## config.mk

```make
export PLATFORM = asap7
export DESIGN_NAME = result_uart_drain
export DESIGN_NICKNAME = d
export VERILOG_FILES = /design/src/rtl/drain_pkg.sv /design/src/rtl/uart_tx_8n1.sv /design/src/rtl/result_uart_drain.sv
export SDC_FILE = /design/constraint.sdc
export NUM_CORES = 1
export LEC_CHECK = 0
export ABC_AREA = 1
export BUFFER_PORTS_ARGS = -buffer_cell BUFx4_ASAP7_75t_R
export CELL_PAD_IN_SITES_DETAIL_PLACEMENT = 1
export CELL_PAD_IN_SITES_GLOBAL_PLACEMENT = 1
export CORE_ASPECT_RATIO = 0.75
export CORE_UTILIZATION = 50
export CORNER = BC
export DETAILED_ROUTE_END_ITERATION = 10
export HOLD_SLACK_MARGIN = 2.0
export PLACE_DENSITY = 0.82
export RECOVER_POWER = 50
export SLEW_MARGIN = 5
export SYNTH_ARGS = -nofsm -noshare
export SYNTH_HDL_FRONTEND = slang
export SYNTH_SLANG_ARGS = --single-unit
```

## constraint.sdc

```tcl
# times in ps, capacitances in fF
create_clock -name clk -period 210 [get_ports clk]
set_clock_uncertainty 5 [all_clocks]
set_input_delay 0 -clock clk [delete_from_list [all_inputs] [get_ports clk]]
set_output_delay 0 -clock clk [all_outputs]
set_load 2 [all_outputs]
```

## src/rtl/drain_pkg.sv

```systemverilog
// Shared definitions for the result drain: FSM encoding, byte layout of a
// result word on the UART, and the byte selector used by the drain FSM.
package drain_pkg;

   localparam int BYTES_PER_WORD = 3;
   localparam int BUF_W          = BYTES_PER_WORD * 8;

   typedef enum logic [2:0] {
      IDLE,
      SAMPLE,
      TX,
      READ_HI,
      READ_LO,
      FIN
   } drain_state_t;

   // Byte 0 is the most significant byte of the buffer, so words leave MSB first.
   function automatic logic [7:0] pick_byte(input logic [BUF_W-1:0] word_buf,
                                            input logic [1:0] idx);
      logic [7:0] b;
      case (idx)
         2'd0:    b = word_buf[23:16];
         2'd1:    b = word_buf[15:8];
         default: b = word_buf[7:0];
      endcase
      return b;
   endfunction

endpackage

```

## src/rtl/uart_tx_8n1.sv

```systemverilog
// UART 8N1 transmitter. A start request is taken when idle or in the last
// clock of a stop bit, so consecutive frames follow with no idle bits.
module uart_tx_8n1 #(
   parameter int CLKS_PER_BIT = 434
) (
   input  logic       clk,
   input  logic       rst,
   input  logic       tx_start,
   input  logic [7:0] tx_data,
   output logic       tx,
   output logic       tx_busy,
   output logic       tx_done
);

   localparam int CW = (CLKS_PER_BIT > 2) ? $clog2(CLKS_PER_BIT) : 1;
   localparam logic [CW-1:0] CNT_END = CW'(CLKS_PER_BIT - 1);
   localparam logic [CW-1:0] CNT_PRE = CW'(CLKS_PER_BIT - 2);

   logic [CW-1:0] baud_cnt;
   logic [3:0]    bit_idx;
   logic [7:0]    data;

   // Bit index 0 is the start bit, 1..8 are data LSB first, 9 is the stop bit;
   // tx_done is registered so it is high during the final stop-bit clock.
   always_ff @(posedge clk or negedge rst) begin
      if (!rst) begin
         tx       <= 1'b1;
         tx_busy  <= 1'b0;
         tx_done  <= 1'b0;
         baud_cnt <= '0;
         bit_idx  <= '0;
         data     <= '0;
      end else begin
         tx_done <= 1'b0;
         if (tx_busy) begin
            if (baud_cnt == CNT_PRE && bit_idx == 4'd9)
               tx_done <= 1'b1;
            if (baud_cnt == CNT_END) begin
               baud_cnt <= '0;
               if (bit_idx == 4'd9) begin
                  if (tx_start) begin
                     tx      <= 1'b0;
                     data    <= tx_data;
                     bit_idx <= '0;
                  end else begin
                     tx      <= 1'b1;
                     tx_busy <= 1'b0;
                  end
               end else begin
                  bit_idx <= bit_idx + 4'd1;
                  tx      <= (bit_idx == 4'd8) ? 1'b1 : data[bit_idx[2:0]];
               end
            end else begin
               baud_cnt <= baud_cnt + 1'b1;
            end
         end else if (tx_start) begin
            tx_busy  <= 1'b1;
            tx       <= 1'b0;
            data     <= tx_data;
            bit_idx  <= '0;
            baud_cnt <= '0;
         end
      end
   end

endmodule

```

## src/rtl/result_uart_drain.sv

```systemverilog
// Drains NUM_RESULTS accelerator words after each done rising edge and sends
// each as three MSB-first bytes over UART, pulsing acc_read once per word.
module result_uart_drain
   import drain_pkg::*;
#(
   parameter int WORD_W       = 18,
   parameter int NUM_RESULTS  = 8,
   parameter int CLKS_PER_BIT = 434,
   parameter int READ_HOLD    = 3
) (
   input  logic              clk,
   input  logic              rst,
   input  logic              acc_done,
   input  logic [WORD_W-1:0] acc_out,
   output logic              acc_read,
   output logic              tx,
   output logic              busy,
   output logic              drained
);

   localparam int CNT_W  = $clog2(NUM_RESULTS + 1);
   localparam int HOLD_W = $clog2(READ_HOLD + 1);
   localparam logic [CNT_W-1:0]  CNT_LAST  = CNT_W'(NUM_RESULTS);
   localparam logic [HOLD_W-1:0] HOLD_LAST = HOLD_W'(READ_HOLD - 1);
   localparam logic [1:0]        BYTE_LAST = 2'(BYTES_PER_WORD - 1);

   drain_state_t      state;
   logic              done_q;
   logic              done_d;
   logic              done_rise;
   logic [CNT_W-1:0]  word_cnt;
   logic [CNT_W-1:0]  word_next;
   logic [HOLD_W-1:0] hold_cnt;
   logic [BUF_W-1:0]  word_buf;
   logic [1:0]        byte_idx;
   logic              launch;
   logic              tx_start;
   logic [7:0]        tx_data;
   logic              tx_busy;
   logic              tx_done;

   assign done_rise = done_q & ~done_d;
   assign word_next = word_cnt + 1'b1;

   // Done synchroniser and edge history; both reset high so a done level
   // already present when reset releases is not mistaken for a new edge.
   always_ff @(posedge clk or negedge rst) begin
      if (!rst) begin
         done_q <= 1'b1;
         done_d <= 1'b1;
      end else begin
         done_q <= acc_done;
         done_d <= done_q;
      end
   end

   // The first byte of a word is launched from the registered launch flag;
   // later bytes are chained on tx_done so frames run back to back.
   always_comb begin
      tx_start = 1'b0;
      tx_data  = pick_byte(word_buf, 2'd0);
      if (state == TX) begin
         if (launch && !tx_busy) begin
            tx_start = 1'b1;
         end else if (tx_done && byte_idx != BYTE_LAST) begin
            tx_start = 1'b1;
            tx_data  = pick_byte(word_buf, byte_idx + 2'd1);
         end
      end
   end

   // Drain FSM with registered busy, drained and acc_read outputs.
   always_ff @(posedge clk or negedge rst) begin
      if (!rst) begin
         state    <= IDLE;
         busy     <= 1'b0;
         drained  <= 1'b0;
         acc_read <= 1'b0;
         word_cnt <= '0;
         hold_cnt <= '0;
         word_buf <= '0;
         byte_idx <= '0;
         launch   <= 1'b0;
      end else begin
         case (state)
            IDLE: begin
               drained <= 1'b0;
               if (done_rise) begin
                  busy     <= 1'b1;
                  word_cnt <= '0;
                  state    <= SAMPLE;
               end
            end
            SAMPLE: begin
               word_buf <= BUF_W'(acc_out);
               byte_idx <= '0;
               launch   <= 1'b1;
               state    <= TX;
            end
            TX: begin
               launch <= 1'b0;
               if (tx_done) begin
                  if (byte_idx == BYTE_LAST) begin
                     hold_cnt <= '0;
                     acc_read <= 1'b1;
                     state    <= READ_HI;
                  end else begin
                     byte_idx <= byte_idx + 2'd1;
                  end
               end
            end
            READ_HI: begin
               if (hold_cnt == HOLD_LAST) begin
                  hold_cnt <= '0;
                  acc_read <= 1'b0;
                  state    <= READ_LO;
               end else begin
                  hold_cnt <= hold_cnt + 1'b1;
               end
            end
            READ_LO: begin
               if (hold_cnt == HOLD_LAST) begin
                  hold_cnt <= '0;
                  word_cnt <= word_next;
                  if (word_next == CNT_LAST) begin
                     drained <= 1'b1;
                     busy    <= 1'b0;
                     state   <= FIN;
                  end else begin
                     state <= SAMPLE;
                  end
               end else begin
                  hold_cnt <= hold_cnt + 1'b1;
               end
            end
            FIN: begin
               drained  <= 1'b0;
               word_cnt <= '0;
               state    <= IDLE;
            end
            default: state <= IDLE;
         endcase
      end
   end

   uart_tx_8n1 #(
      .CLKS_PER_BIT(CLKS_PER_BIT)
   ) u_uart (
      .clk     (clk),
      .rst     (rst),
      .tx_start(tx_start),
      .tx_data (tx_data),
      .tx      (tx),
      .tx_busy (tx_busy),
      .tx_done (tx_done)
   );

endmodule

```

## asap7_excerpts/config.mk

```make
# Some lines of asap7/config.mk
# The design's config.mk overrides what is set with ?=.
export DONT_USE_CELLS          = *x1p*_ASAP7* *xp*_ASAP7*
export DONT_USE_CELLS          += SDF* ICG*
export IO_PLACER_H             ?= M4
export IO_PLACER_V             ?= M5
export MIN_ROUTING_LAYER       ?= M2
export MIN_CLK_ROUTING_LAYER   ?= M4
export MAX_ROUTING_LAYER       ?= M7
```

## asap7_excerpts/tech.lef

```lef
# Some lines of asap7/lef/asap7_tech_1x_201209.lef
LAYER M2
  TYPE ROUTING ;
  DIRECTION HORIZONTAL ;
  WIDTH 0.018 ;
  PITCH 0.045 0.036 ;
END M2
LAYER M3
  TYPE ROUTING ;
  DIRECTION VERTICAL ;
  PITCH 0.036 ;
  WIDTH 0.018 ;
END M3
LAYER M4
  TYPE ROUTING ;
  DIRECTION HORIZONTAL ;
  PITCH 0.048 ;
  WIDTH 0.024 ;
END M4
LAYER M5
  TYPE ROUTING ;
  DIRECTION VERTICAL ;
  PITCH 0.048 ;
  WIDTH 0.024 ;
END M5
LAYER M6
  TYPE ROUTING ;
  DIRECTION HORIZONTAL ;
  PITCH 0.064 ;
  WIDTH 0.032 ;
END M6
LAYER M7
  TYPE ROUTING ;
  DIRECTION VERTICAL ;
  PITCH 0.064 ;
  WIDTH 0.032 ;
  TYPE ROUTING ;
  DIRECTION VERTICAL ;
END M7
# Some lines of asap7/lef/asap7sc7p5t_28_R_1x_220121a.lef
SITE asap7sc7p5t
  CLASS CORE ;
  SIZE 0.054 BY 0.270 ;
END asap7sc7p5t
```

## asap7_excerpts/setRC.tcl

```tcl
# Some lines of asap7/setRC.tcl
# Resistance in kohm and capacitance in fF, per um of wire. Final timing uses extracted values instead.
set_layer_rc -layer M2 -resistance 4.62311E-02 -capacitance 1.84542E-01
set_layer_rc -layer M3 -resistance 3.63251E-02 -capacitance 1.53955E-01
set_layer_rc -layer M4 -resistance 2.03083E-02 -capacitance 1.89434E-01
set_layer_rc -layer M5 -resistance 1.93005E-02 -capacitance 1.71593E-01
set_layer_rc -layer M6 -resistance 1.18619E-02 -capacitance 1.76146E-01
set_layer_rc -layer M7 -resistance 1.25311E-02 -capacitance 1.47030E-01
set_wire_rc -signal -resistance 3.23151E-02 -capacitance 1.73323E-01
set_wire_rc -clock -resistance 5.13971E-02 -capacitance 1.44549E-01
```

## asap7_excerpts/cells.lib

```liberty
/* Parts of the Liberty data used for synthesis and timing (excerpt, values as in the source).
   Cells: for some kinds of gate, the type with the most total area after synthesis of the first
   run. It also covers part of the worst setup path after synthesis of the first run. Delay tables
   are given for some arcs of that path, cut to the rows and columns near its slews and loads. Of an
   arc's conditions, only those that set its delay on the path are kept. The other tables are
   samples, cut to their first index points. All files have the units and conditions of the first.
   Other cells, attributes and tables are omitted. */
/* asap7/lib/NLDM/asap7sc7p5t_AO_RVT_FF_nldm_211120.lib.gz */
library (asap7sc7p5t_AO_RVT_FF_nldm_211120) {
  delay_model : table_lookup;
  capacitive_load_unit (1,ff);
  leakage_power_unit : "1pW";
  time_unit : "1ps";
  voltage_unit : "1V";
  nom_temperature : 0;
  nom_voltage : 0.77;
  operating_conditions (PVT_0P77V_0C) {
    process : 1;
    temperature : 0;
    voltage : 0.77;
  }
  lu_table_template (delay_template_7x7_x1) {
    variable_1 : input_net_transition;
    variable_2 : total_output_net_capacitance;
  }
  power_lut_template (power_template_7x7_x1) {
    variable_1 : input_transition_time;
    variable_2 : total_output_net_capacitance;
  }
  cell (AO21x1_ASAP7_75t_R) {
    area : 0.08748;
    leakage_power () {
      value : 82.0151;
    }
    pin (Y) {
      direction : output;
      function : "(A1 * A2) + (B)";
      internal_power () {
        related_pin : "B";
        when : "(!A1 * !A2)";
        rise_power (power_template_7x7_x1) {
          index_1 ("5, 10, 20");
          index_2 ("0.72, 1.44, 2.88");
          values ( \
            "0.124563, 0.130423, 0.135505", \
            "0.118582, 0.123404, 0.128664", \
            "0.11508, 0.119451, 0.125006" \
          );
        }
      }
    }
    pin (A1) {
      direction : input;
      capacitance : 0.620008;
    }
    pin (A2) {
      direction : input;
      capacitance : 0.634173;
    }
    pin (B) {
      direction : input;
      capacitance : 0.634463;
    }
  }
  cell (AO21x2_ASAP7_75t_R) {
    area : 0.10206;
    pin (Y) {
      direction : output;
      function : "(A1 * A2) + (B)";
      timing () {
        related_pin : "B";
        timing_sense : positive_unate;
        timing_type : combinational;
        when : "(!A1 * A2)";
        cell_rise (delay_template_7x7_x1) {
          index_1 ("20, 40");
          index_2 ("2.88, 5.76, 11.52");
          values ( \
            "18.2653, 22.3374, 30.0745", \
            "21.8314, 25.9568, 33.7272" \
          );
        }
      }
    }
    pin (A1) {
      direction : input;
      capacitance : 0.619635;
    }
    pin (A2) {
      direction : input;
      capacitance : 0.635558;
    }
    pin (B) {
      direction : input;
      capacitance : 0.635811;
    }
  }
}
/* asap7/lib/NLDM/asap7sc7p5t_INVBUF_RVT_FF_nldm_220122.lib.gz */
library (asap7sc7p5t_INVBUF_RVT_FF_nldm_211120) {
  lu_table_template (delay_template_7x7_x1) {
    variable_1 : input_net_transition;
    variable_2 : total_output_net_capacitance;
  }
  cell (BUFx6f_ASAP7_75t_R) {
    area : 0.1458;
    pin (Y) {
      direction : output;
      function : "A";
      timing () {
        related_pin : "A";
        timing_sense : positive_unate;
        timing_type : combinational;
        cell_fall (delay_template_7x7_x1) {
          index_1 ("10, 20, 40");
          index_2 ("11.52, 23.04, 46.08");
          values ( \
            "17.745, 22.5971, 31.841", \
            "20.795, 25.6444, 34.9128", \
            "25.426, 30.38, 39.6808" \
          );
        }
      }
    }
    pin (A) {
      direction : input;
      capacitance : 1.33316;
    }
  }
  cell (INVx5_ASAP7_75t_R) {
    area : 0.10206;
    pin (Y) {
      direction : output;
      function : "!A";
      timing () {
        related_pin : "A";
        timing_sense : negative_unate;
        timing_type : combinational;
        cell_rise (delay_template_7x7_x1) {
          index_1 ("20, 40");
          index_2 ("2.88, 5.76, 11.52, 23.04");
          values ( \
            "7.76345, 10.3755, 14.3689, 20.7439", \
            "10.2751, 13.7184, 19.1328, 27.262" \
          );
        }
      }
    }
    pin (A) {
      direction : input;
      capacitance : 3.22842;
    }
  }
}
/* asap7/lib/NLDM/asap7sc7p5t_OA_RVT_FF_nldm_211120.lib.gz */
library (asap7sc7p5t_OA_RVT_FF_nldm_211120) {
  cell (OAI21x1_ASAP7_75t_R) {
    area : 0.11664;
    leakage_power () {
      value : 91.5746;
    }
    pin (Y) {
      direction : output;
      function : "(!A1 * !A2) + (!B)";
    }
    pin (A1) {
      direction : input;
      capacitance : 1.23921;
    }
    pin (A2) {
      direction : input;
      capacitance : 1.07892;
    }
    pin (B) {
      direction : input;
      capacitance : 1.37889;
    }
  }
}
/* asap7/lib/NLDM/asap7sc7p5t_SIMPLE_RVT_FF_nldm_211120.lib.gz */
library (asap7sc7p5t_SIMPLE_RVT_FF_nldm_250407) {
  lu_table_template (delay_template_7x7) {
    variable_1 : input_net_transition;
    variable_2 : total_output_net_capacitance;
  }
  cell (AND2x4_ASAP7_75t_R) {
    area : 0.1458;
    pin (Y) {
      direction : output;
      function : "(A * B)";
      timing () {
        related_pin : "A";
        timing_sense : positive_unate;
        timing_type : combinational;
        cell_fall (delay_template_7x7) {
          index_1 ("10, 20, 40");
          index_2 ("5.76, 11.52");
          values ( \
            "18.202, 22.021", \
            "21.5035, 25.3264", \
            "26.717, 30.6194" \
          );
        }
      }
    }
    pin (A) {
      direction : input;
      capacitance : 1.12829;
    }
    pin (B) {
      direction : input;
      capacitance : 1.0873;
    }
  }
  cell (AND3x1_ASAP7_75t_R) {
    area : 0.08748;
    cell_leakage_power : 64.4823;
    leakage_power () {
      value : 64.4823;
    }
    pin (Y) {
      direction : output;
      function : "(A * B * C)";
    }
    pin (A) {
      direction : input;
      capacitance : 0.653322;
    }
    pin (B) {
      direction : input;
      capacitance : 0.612447;
    }
    pin (C) {
      direction : input;
      capacitance : 0.645417;
    }
  }
  cell (NAND2x1_ASAP7_75t_R) {
    area : 0.08748;
    pin (Y) {
      direction : output;
      function : "(!A) + (!B)";
      timing () {
        related_pin : "B";
        timing_sense : negative_unate;
        timing_type : combinational;
        cell_rise (delay_template_7x7) {
          index_1 ("10, 20");
          index_2 ("1.44, 2.88, 5.76");
          values ( \
            "9.91639, 13.8902, 21.6295", \
            "12.84, 17.2648, 25.0184" \
          );
        }
      }
    }
    pin (A) {
      direction : input;
      capacitance : 1.07898;
    }
    pin (B) {
      direction : input;
      capacitance : 1.08055;
    }
  }
  cell (NOR2x1_ASAP7_75t_R) {
    area : 0.08748;
    cell_leakage_power : 45.8729;
    leakage_power () {
      value : 45.8729;
    }
    pin (Y) {
      direction : output;
      function : "(!A * !B)";
    }
    pin (A) {
      direction : input;
      capacitance : 1.08944;
    }
    pin (B) {
      direction : input;
      capacitance : 1.10419;
    }
  }
  cell (NOR2x2_ASAP7_75t_R) {
    area : 0.1458;
    pin (Y) {
      direction : output;
      function : "(!A * !B)";
      timing () {
        related_pin : "B";
        timing_sense : negative_unate;
        timing_type : combinational;
        cell_fall (delay_template_7x7) {
          index_1 ("10, 20");
          index_2 ("2.88, 5.76");
          values ( \
            "9.18673, 12.7118", \
            "11.553, 15.7468" \
          );
        }
      }
    }
    pin (A) {
      direction : input;
      capacitance : 2.10831;
    }
    pin (B) {
      direction : input;
      capacitance : 2.22658;
    }
  }
}
/* asap7/lib/NLDM/asap7sc7p5t_SEQ_RVT_FF_nldm_220123.lib */
library (asap7sc7p5t_SEQ_RVT_FF_nldm_220123) {
  power_lut_template (passive_power_template_7x1) {
    variable_1 : input_transition_time;
  }
  cell (DFFASRHQNx1_ASAP7_75t_R) {
    area : 0.37908;
    leakage_power () {
      value : 190.671;
    }
    pin (QN) {
      direction : output;
      function : "IQN";
    }
    pin (CLK) {
      direction : input;
      capacitance : 0.503152;
      internal_power () {
        when : "(!D * !RESETN * !SETN * !QN)";
        rise_power (passive_power_template_7x1) {
          index_1 ("5, 10, 20");
          values ( \
            "0.3345, 0.32966, 0.324972" \
          );
        }
      }
    }
    pin (D) {
      direction : input;
      capacitance : 0.623429;
    }
    pin (RESETN) {
      direction : input;
      capacitance : 0.802909;
    }
    pin (SETN) {
      direction : input;
      capacitance : 1.16446;
    }
    ff (IQN,IQNN) {
      clear : "!SETN";
      clocked_on : "CLK";
      next_state : "!D";
      preset : "!RESETN";
    }
  }
}
```

# Use of the excerpt's cells after synthesis of the first run
[synth_cells_by_type]
columns = ["cell", "n", "total_area_um2"]
rows = [
  ["DFFASRHQNx1", 59, 22.366],
  ["AO21x1", 32, 2.799],
  ["NOR2x1", 32, 2.799],
  ["OAI21x1", 23, 2.683],
  ["AND3x1", 25, 2.187],
  ["NAND2x1", 20, 1.750],
  ["AND2x4", 5, 0.729],
  ["NOR2x2", 4, 0.583],
  ["AO21x2", 5, 0.510],
  ["BUFx6f", 3, 0.437],
  ["INVx5", 1, 0.102],
  ["other types (27)", 143, 13.705],
  ["total", 352, 50.651],
]

# Slew, load and delay along the worst setup path after synthesis of the first run
# No wires, ideal clock.
[synth_launch]
path_kind = "flip-flop to flip-flop"
launch_clock_arrival_ps = 0.0
[synth_path_arcs]
columns = ["cell", "pins", "edges", "input_slew_ps", "load_cap_fF", "arc_delay_ps"]
rows = [
  ["DFFASRHQNx1", "CLK to QN", "rise to fall", 0.0, 5.50, 54.0],
  ["INVx5", "A to Y", "fall to rise", 39.2, 6.66, 14.4],
  ["NOR2x2", "B to Y", "rise to fall", 17.6, 3.35, 11.6],
  ["NAND2x1", "B to Y", "fall to rise", 13.3, 2.39, 13.6],
  ["AO21x2", "B to Y", "rise to rise", 25.7, 4.03, 20.9],
  ["AOI21x1", "B to Y", "rise to fall", 16.2, 1.33, 9.2],
  ["BUFx6f", "A to Y", "fall to fall", 14.1, 11.81, 19.1],
  ["AND2x4", "A to Y", "fall to fall", 13.5, 8.95, 21.5],
  ["OAI21x1", "A2 to Y", "fall to rise", 14.6, 0.62, 9.4],
]
[synth_capture]
arrival_time_ps = 173.7
t_required_ps = 189.7
slack_ps = 16.0

==> flow_metrics.tcl, run 1 <==
set metrics [dict create \
    status "finished, final reports clean" \
    io_pins 25 \
    worst-path-buf-inv 0 \
    cp.arrival_ps 232 \
    wirelength_mm 1.190 \
    wl_m3_um 636 \
    ys_types 38 \
    regToRegSetupSlack_ps 5 \
    gp_congestion 0.5176 \
    finalNonFillerCells 576 \
    crit_path_end_kind "register" \
    p_total_mw 1.909 \
    initial_core_util_pct 52.37 \
    drive_gt1_share_pct 31.71 \
    power.internal_mw 1.140 \
    syn-cell-area_sq_um 50.65 \
    rsz0062_at_grt "no" \
    dp.cells 498 \
    die_area_sq_um 146.0 \
    layout_commonest_cell "BUFx2" \
    grt_pass1_wl_mm 1.903 \
    p_leak_nw 32.79 \
    slew-limit-headroom_pct 37.02 \
    powerDensity_mw_per_mm2 29890 \
    synth.avg_cell_area_sq_um 0.1439 \
    rr_startpoint "state[1]" \
    worst_pin_slew_ps 201.5 \
    cts-buffers-inserted 9 \
    ys_ff_latch 59 \
    power_frac_seq_pct 32.8 \
    drc 0 \
    vias 3790 \
    core_area_sq_um 96.72 \
    fin_crit_sh_pct 97.47 \
    slowest_stage "DFFASRHQNx1" \
    final_antenna_net_count 0 \
    fin_crit_ps 204.7 \
    clkLatencyLatePin_ps 47 \
    vias_per_cell 6.580 \
    p_sw_mw 0.7695 \
    clockBufferDepth 2 \
    clkSlewWorstSetupHoldPaths_ps 16 \
    die_w_um 13.62 \
    swShare_pct 40.30 \
    rows 31 \
    first_iter_violations 75 \
    hpwl_um 688.3 \
    clock-sinks 59 \
    cts.htree.levels 3 \
    fill_cells 733 \
    hold_path_class "in2reg" \
    netlist.area_leader.share_pct 44.16 \
    synth_cells 352 \
    slew_violations 0 \
    diodes 0 \
    holdCritStartpoint "acc_out[14]" \
    yosysTopAreaCell "DFFASRHQNx1" \
    start_kind "register" \
    die_h_um 10.72 \
    r2r-end "word_cnt[2]" \
    wl_per_cell_um 2.066 \
    cp.required_ps 238 \
    hold_end "word_buf[14]" \
    tritoncts "built" \
    area_growth_pct 26.11 \
    most-common-layout-cells "63 x BUFx2, 59 x DFFASRHQNx1, 59 x TIEHIx1" \
    maxCapViolCount 0 \
    synth.area.top_cells "DFFASRHQNx1 44%, AO21x1 5.5%, NOR2x1 5.5%" \
    path_cells "AND2x4 > NAND2x2 > AO21x2 > NAND2x2 > NOR2x2 > AND2x4 > NOR2x2" \
    clock.fmax_mhz 4885 \
    grt.total_usage_pct 10.73 \
    wl_m2_um 440 \
    p_comb_share_pct 47.4 \
    holdPathStages 6 \
    grt_max_degree 60 \
    dr.pass1.iters 3 \
    path_class "reg2reg" \
    cts_root_buffer "BUFx4" \
    crit_family "simple AND/OR/NAND/NOR gates" \
    max_stage_delay_ps 58 \
    wl_m4_um 87 \
    ys_seq_area_share_pct 44.16 \
    ff2ff_path_depth 7 \
    first_global_vias 3698 \
    fin_setup_tns_ps 0 \
    nets 530 \
    grt_overflow 0 \
    crit_fanout 8 \
    hold_violations 0 \
    cts_resized 0 \
    vdd_drop_max_v 0.006939 \
    yosysWarnings 1 \
    placement.io_buffers 24 \
    setup_viol 0 \
    pwr-share-clk_pct 19.8 \
]
## sequential cells by signal, summed over array words and instances, names as in the netlist
| register | cells |
|---|---|
| drained | 1 |
| launch | 1 |
| done_d | 1 |
| hold_cnt | 2 |
| state | 3 |
| u_uart.tx_done | 1 |
| u_uart.bit_idx | 4 |
| busy | 1 |
| u_uart.baud_cnt | 9 |
| u_uart.tx | 1 |
| u_uart.tx_busy | 1 |
| byte_idx | 2 |
| u_uart.data | 8 |
| acc_read | 1 |
| word_cnt | 4 |
| done_q | 1 |
| word_buf | 18 |
## logic make-up (layout without fill, tap and decap cells)
logic type                Yosys count  in the layout  synth area share [%]
xor gates and xnor gates            7              7                 2.216
DFF                                59             59                 44.16
AOI/OAI and AO/OA                  98             98                 21.73
other                               1             59               0.08636
and+or+nand+nor                   118            118                 23.55
buffers and inverters              69            173                 8.261
## cells in the mapped netlist, drive strengths merged
master and count:
AND2 15, AND3 25, AND4 3, AND5 1, AO21 37, AO22 4, AOI21 14, AOI211 1
AOI22 7, BUF 14, DFFASRHQN 59, INV 55, NAND2 24, NAND3 9, NOR2 36, NOR3 1
OA21 2, OAI21 23, OAI22 10, OR2 1, OR3 1, OR4 2, TIEHI 1, XNOR2 1
XOR2 6
## repair_timing
item,CTS,global route
hold endpoints to repair,78,0
setup buffers,0,1
hold buffers,61,0
setup endpoints to repair,0,2
## worst max-delay path by stage
stage | slack (ps) | start | cells after the start | end
after floorplan | 16 | state[2] | 8 | u_uart.data[5]
after global placement | 18 | state[1] | 7 | word_cnt[2]
after detailed placement | 14 | state[2] | 9 | u_uart.data[1]
after CTS | 11 | state[0] | 7 | word_cnt[2]
after global routing | 0.2 | state[2] | 9 | u_uart.data[1]
final | 5 | state[1] | 7 | word_cnt[2]
## through the flow
stage	util (%)	area, sq um	hold WS, ps	setup WS (ps)
2_1_floorplan	-	53.19	-30.79	16.00
4_1_cts	65.95	63.79	9.581	11.13
3_3_place_gp	59.35	57.40	1.285	17.66
3_5_place_dp	59.35	57.40	1.294	14.02
6_report	66.04	63.88	11.02	5.304
5_1_grt	66.04	63.88	10.94	0.2220
## power by group through the flow
stage | combinational, mW | sequential (mW) | clock [mW]
final | 0.905 | 0.626 | 0.379
after floorplan | 0.728 | 0.612 | 0
after CTS | 0.878 | 0.620 | 0.379
after global placement | 0.811 | 0.625 | 0
after global routing | 0.937 | 0.632 | 0.394
after detailed placement | 0.824 | 0.628 | 0
## worst reg2reg max path, stage by stage, from the launching register on
cell,delay [ps]
DFFASRHQNx1,58
AND2x4,24
NAND2x2,12
AO21x2,29
NAND2x2,15
NOR2x2,19
AND2x4,22
NOR2x2,7
## metal layers
layer	up-vias	GRT usage [%]	part of all wire (%)
M7	-	0	0
M6	0	0	0
M1	1413	-	-
M5	0	2.156	2.2
M4	29	3.319	7.3
M2	2146	22.86	37
M3	202	23.65	53
## final cells by class
cell class,instances,area (sq um),share of cell area (%)
clock inverter,2,0.1750,0.2739
timing repair buffer,102,8.442,13.22
multi-input combinational,223,24.06,37.66
tap,62,1.808,2.830
clock buffer,14,1.764,2.762
sequential,59,22.37,35.01
inverter,55,2.683,4.200
tie,59,2.581,4.040
No activity file was read; power rests on OpenSTA's default activity.
==> inputs of run 2 (changes only) <==
--- a/config.mk
+++ b/config.mk
@@ -12,10 +12,12 @@
 export CORE_ASPECT_RATIO = 0.75
 export CORE_UTILIZATION = 50
 export CORNER = BC
+export CTS_CLUSTER_SIZE = 40
 export DETAILED_ROUTE_END_ITERATION = 10
 export HOLD_SLACK_MARGIN = 2.0
 export PLACE_DENSITY = 0.82
 export RECOVER_POWER = 50
+export REMOVE_ABC_BUFFERS = 1
 export SLEW_MARGIN = 5
 export SYNTH_ARGS = -nofsm -noshare
 export SYNTH_HDL_FRONTEND = slang
==> flow_metrics.tcl, run 2 (synthesis results as in run 1) <==
set metrics [dict create \
    status "finished, final reports clean" \
    cts_root_buffer "BUFx4" \
    largestRegisters "word_buf (18), u_uart.baud_cnt (9), u_uart.data (8)" \
    die_h_um 10.72 \
    layout_setup_ws_ps 4.972 \
    wl_m4_um 115 \
    clkSlewWorstSetupHoldPaths_ps 16 \
    tritoncts "built" \
    wl_per_cell_um 2.209 \
    cp-startpoint "state[1]" \
    regToRegSetupSlack_ps 5 \
    worst_pin_slew_ps 203.9 \
    grt_pass1_wl_mm 2.010 \
    vdd_drop_max_v 0.007363 \
    powerDensity_mw_per_mm2 30220 \
    crit_path_end_kind "register" \
    layout_commonest_cell "BUFx2" \
    clock-sinks 59 \
    max_stage_delay_ps 60 \
    clockBufferDepth 2 \
    drc 0 \
    regMostFlops "word_buf" \
    io_pins 25 \
    fin_crit_ps 205.0 \
    hold_violations 0 \
    cp.arrival_ps 234 \
    slowest_stage "DFFASRHQNx1" \
    initial_core_util_pct 52.37 \
    ff2ff_path_depth 8 \
    cp_common_cell "INVx1" \
    path_cells "AND2x4 > NAND2x2 > BUFx3 > INVx1 > OAI21x1 > INVx1 > NAND2x1 > AND2x2" \
    pre_cts_slack_ps 8.133 \
    drive_gt1_share_pct 32.63 \
    wl_m2_um 453 \
    clkLatencyLatePin_ps 47 \
    fin_crit_sh_pct 97.63 \
    diodes 0 \
    r2r-end "hold_cnt[0]" \
    grt_max_degree 60 \
    clock.fmax_mhz 4877 \
    p_leak_nw 33.79 \
    first_global_vias 3789 \
    hpwl_um 699.4 \
    slew-limit-headroom_pct 36.29 \
    cts.htree.levels 3 \
    hold_path_class "in2reg" \
    core_area_sq_um 96.72 \
    cts_resized 0 \
    first_iter_violations 89 \
    slew_violations 0 \
    fin_setup_tns_ps 0 \
    crit_path_end "hold_cnt[0]" \
    placement.io_buffers 24 \
    rr_startpoint "state[1]" \
    p_total_mw 1.952 \
    largest_reg_flops 18 \
    area_growth_pct 27.55 \
    setup_viol 0 \
    rows 31 \
    wirelength_mm 1.288 \
    die_area_sq_um 146.0 \
    gp_congestion 0.5089 \
    maxCapViolCount 0 \
    rsz0062_at_grt "no" \
    dr.pass1.iters 4 \
    final_antenna_net_count 0 \
    crit_fanout 5 \
    most-common-layout-cells "63 x BUFx2, 59 x DFFASRHQNx1, 59 x TIEHIx1" \
    cp.required_ps 239 \
    wl_m3_um 687 \
    grt.total_usage_pct 11.38 \
    die_w_um 13.62 \
    start_kind "register" \
    path_class "reg2reg" \
    nets 537 \
    cts-buffers-inserted 9 \
    grt_overflow 0 \
    vias_per_cell 6.789 \
    vias 3958 \
]
-- run 2: cell count changes in the layout (fill, tap and decap cells not counted), sizes merged --
cell	delta
BUF	+9
INV	-2
-- run 2: what timing repair did --
item                       4_1_cts  5_1_grt
setup endpoints to repair        0        9
hold endpoints to repair        78        0
setup buffers                    0        9
hold buffers                    61        0
-- run 2: how the worst min path moves through the flow --
| stage | startpoint | end | cells after the start |
|---|---|---|---|
| after floorplan | rst | done_d | 0 |
| after global placement | acc_done | done_q | 1 |
| after detailed placement | acc_done | done_q | 1 |
| after CTS | acc_out[9] | word_buf[9] | 6 |
| after global routing | acc_out[11] | word_buf[11] | 6 |
| final | acc_out[11] | word_buf[11] | 6 |
-- run 2: cell type report --
class	count	area, sq um
flip-flops and latches	59	22.37
repair buffers	109	9.113
clock buffers	16	1.997
tie cells	59	2.581
multi-input cells	223	24.06
inverters	55	2.683
well taps	62	1.808
fillers	767	32.12
-- run 2: through the flow --
step	instance area [sq um]	hold slack (ps)	utilization (%)	cells
floorplan	51.69	-30.79	-	396
global placement	57.31	1.292	59.26	497
detailed placement	57.31	1.451	59.26	497
CTS	63.76	9.899	65.92	574
global route	64.60	10.12	66.79	583
finish	64.60	11.55	66.79	583
-- run 2: power breakdown --
part	leakage [nW]	internal [mW]	total, mW	switching, mW
clock	1.61	0.231	0.386	0.156
combinational	25.7	0.415	0.939	0.524
sequential	6.49	0.528	0.627	0.0990
total	33.8	1.17	1.95	0.779
-- run 2: metal layers --
layer	up-vias	GRT usage [%]	part of all wire (%)
M1	1427	-	-
M2	2243	24.16	35
M3	257	25.07	53
M4	31	3.598	8.9
M5	0	2.333	2.4
M6	0	0	0
M7	-	0	0
-- run 2: critical path, delay by kind of cell (launching register included) --
family                 cells  cell delay [ps]
AO/OA/AOI/OAI              1               12
flip-flops                 1               60
AND/OR/NAND/NOR            4               67
buffers and inverters      3               48
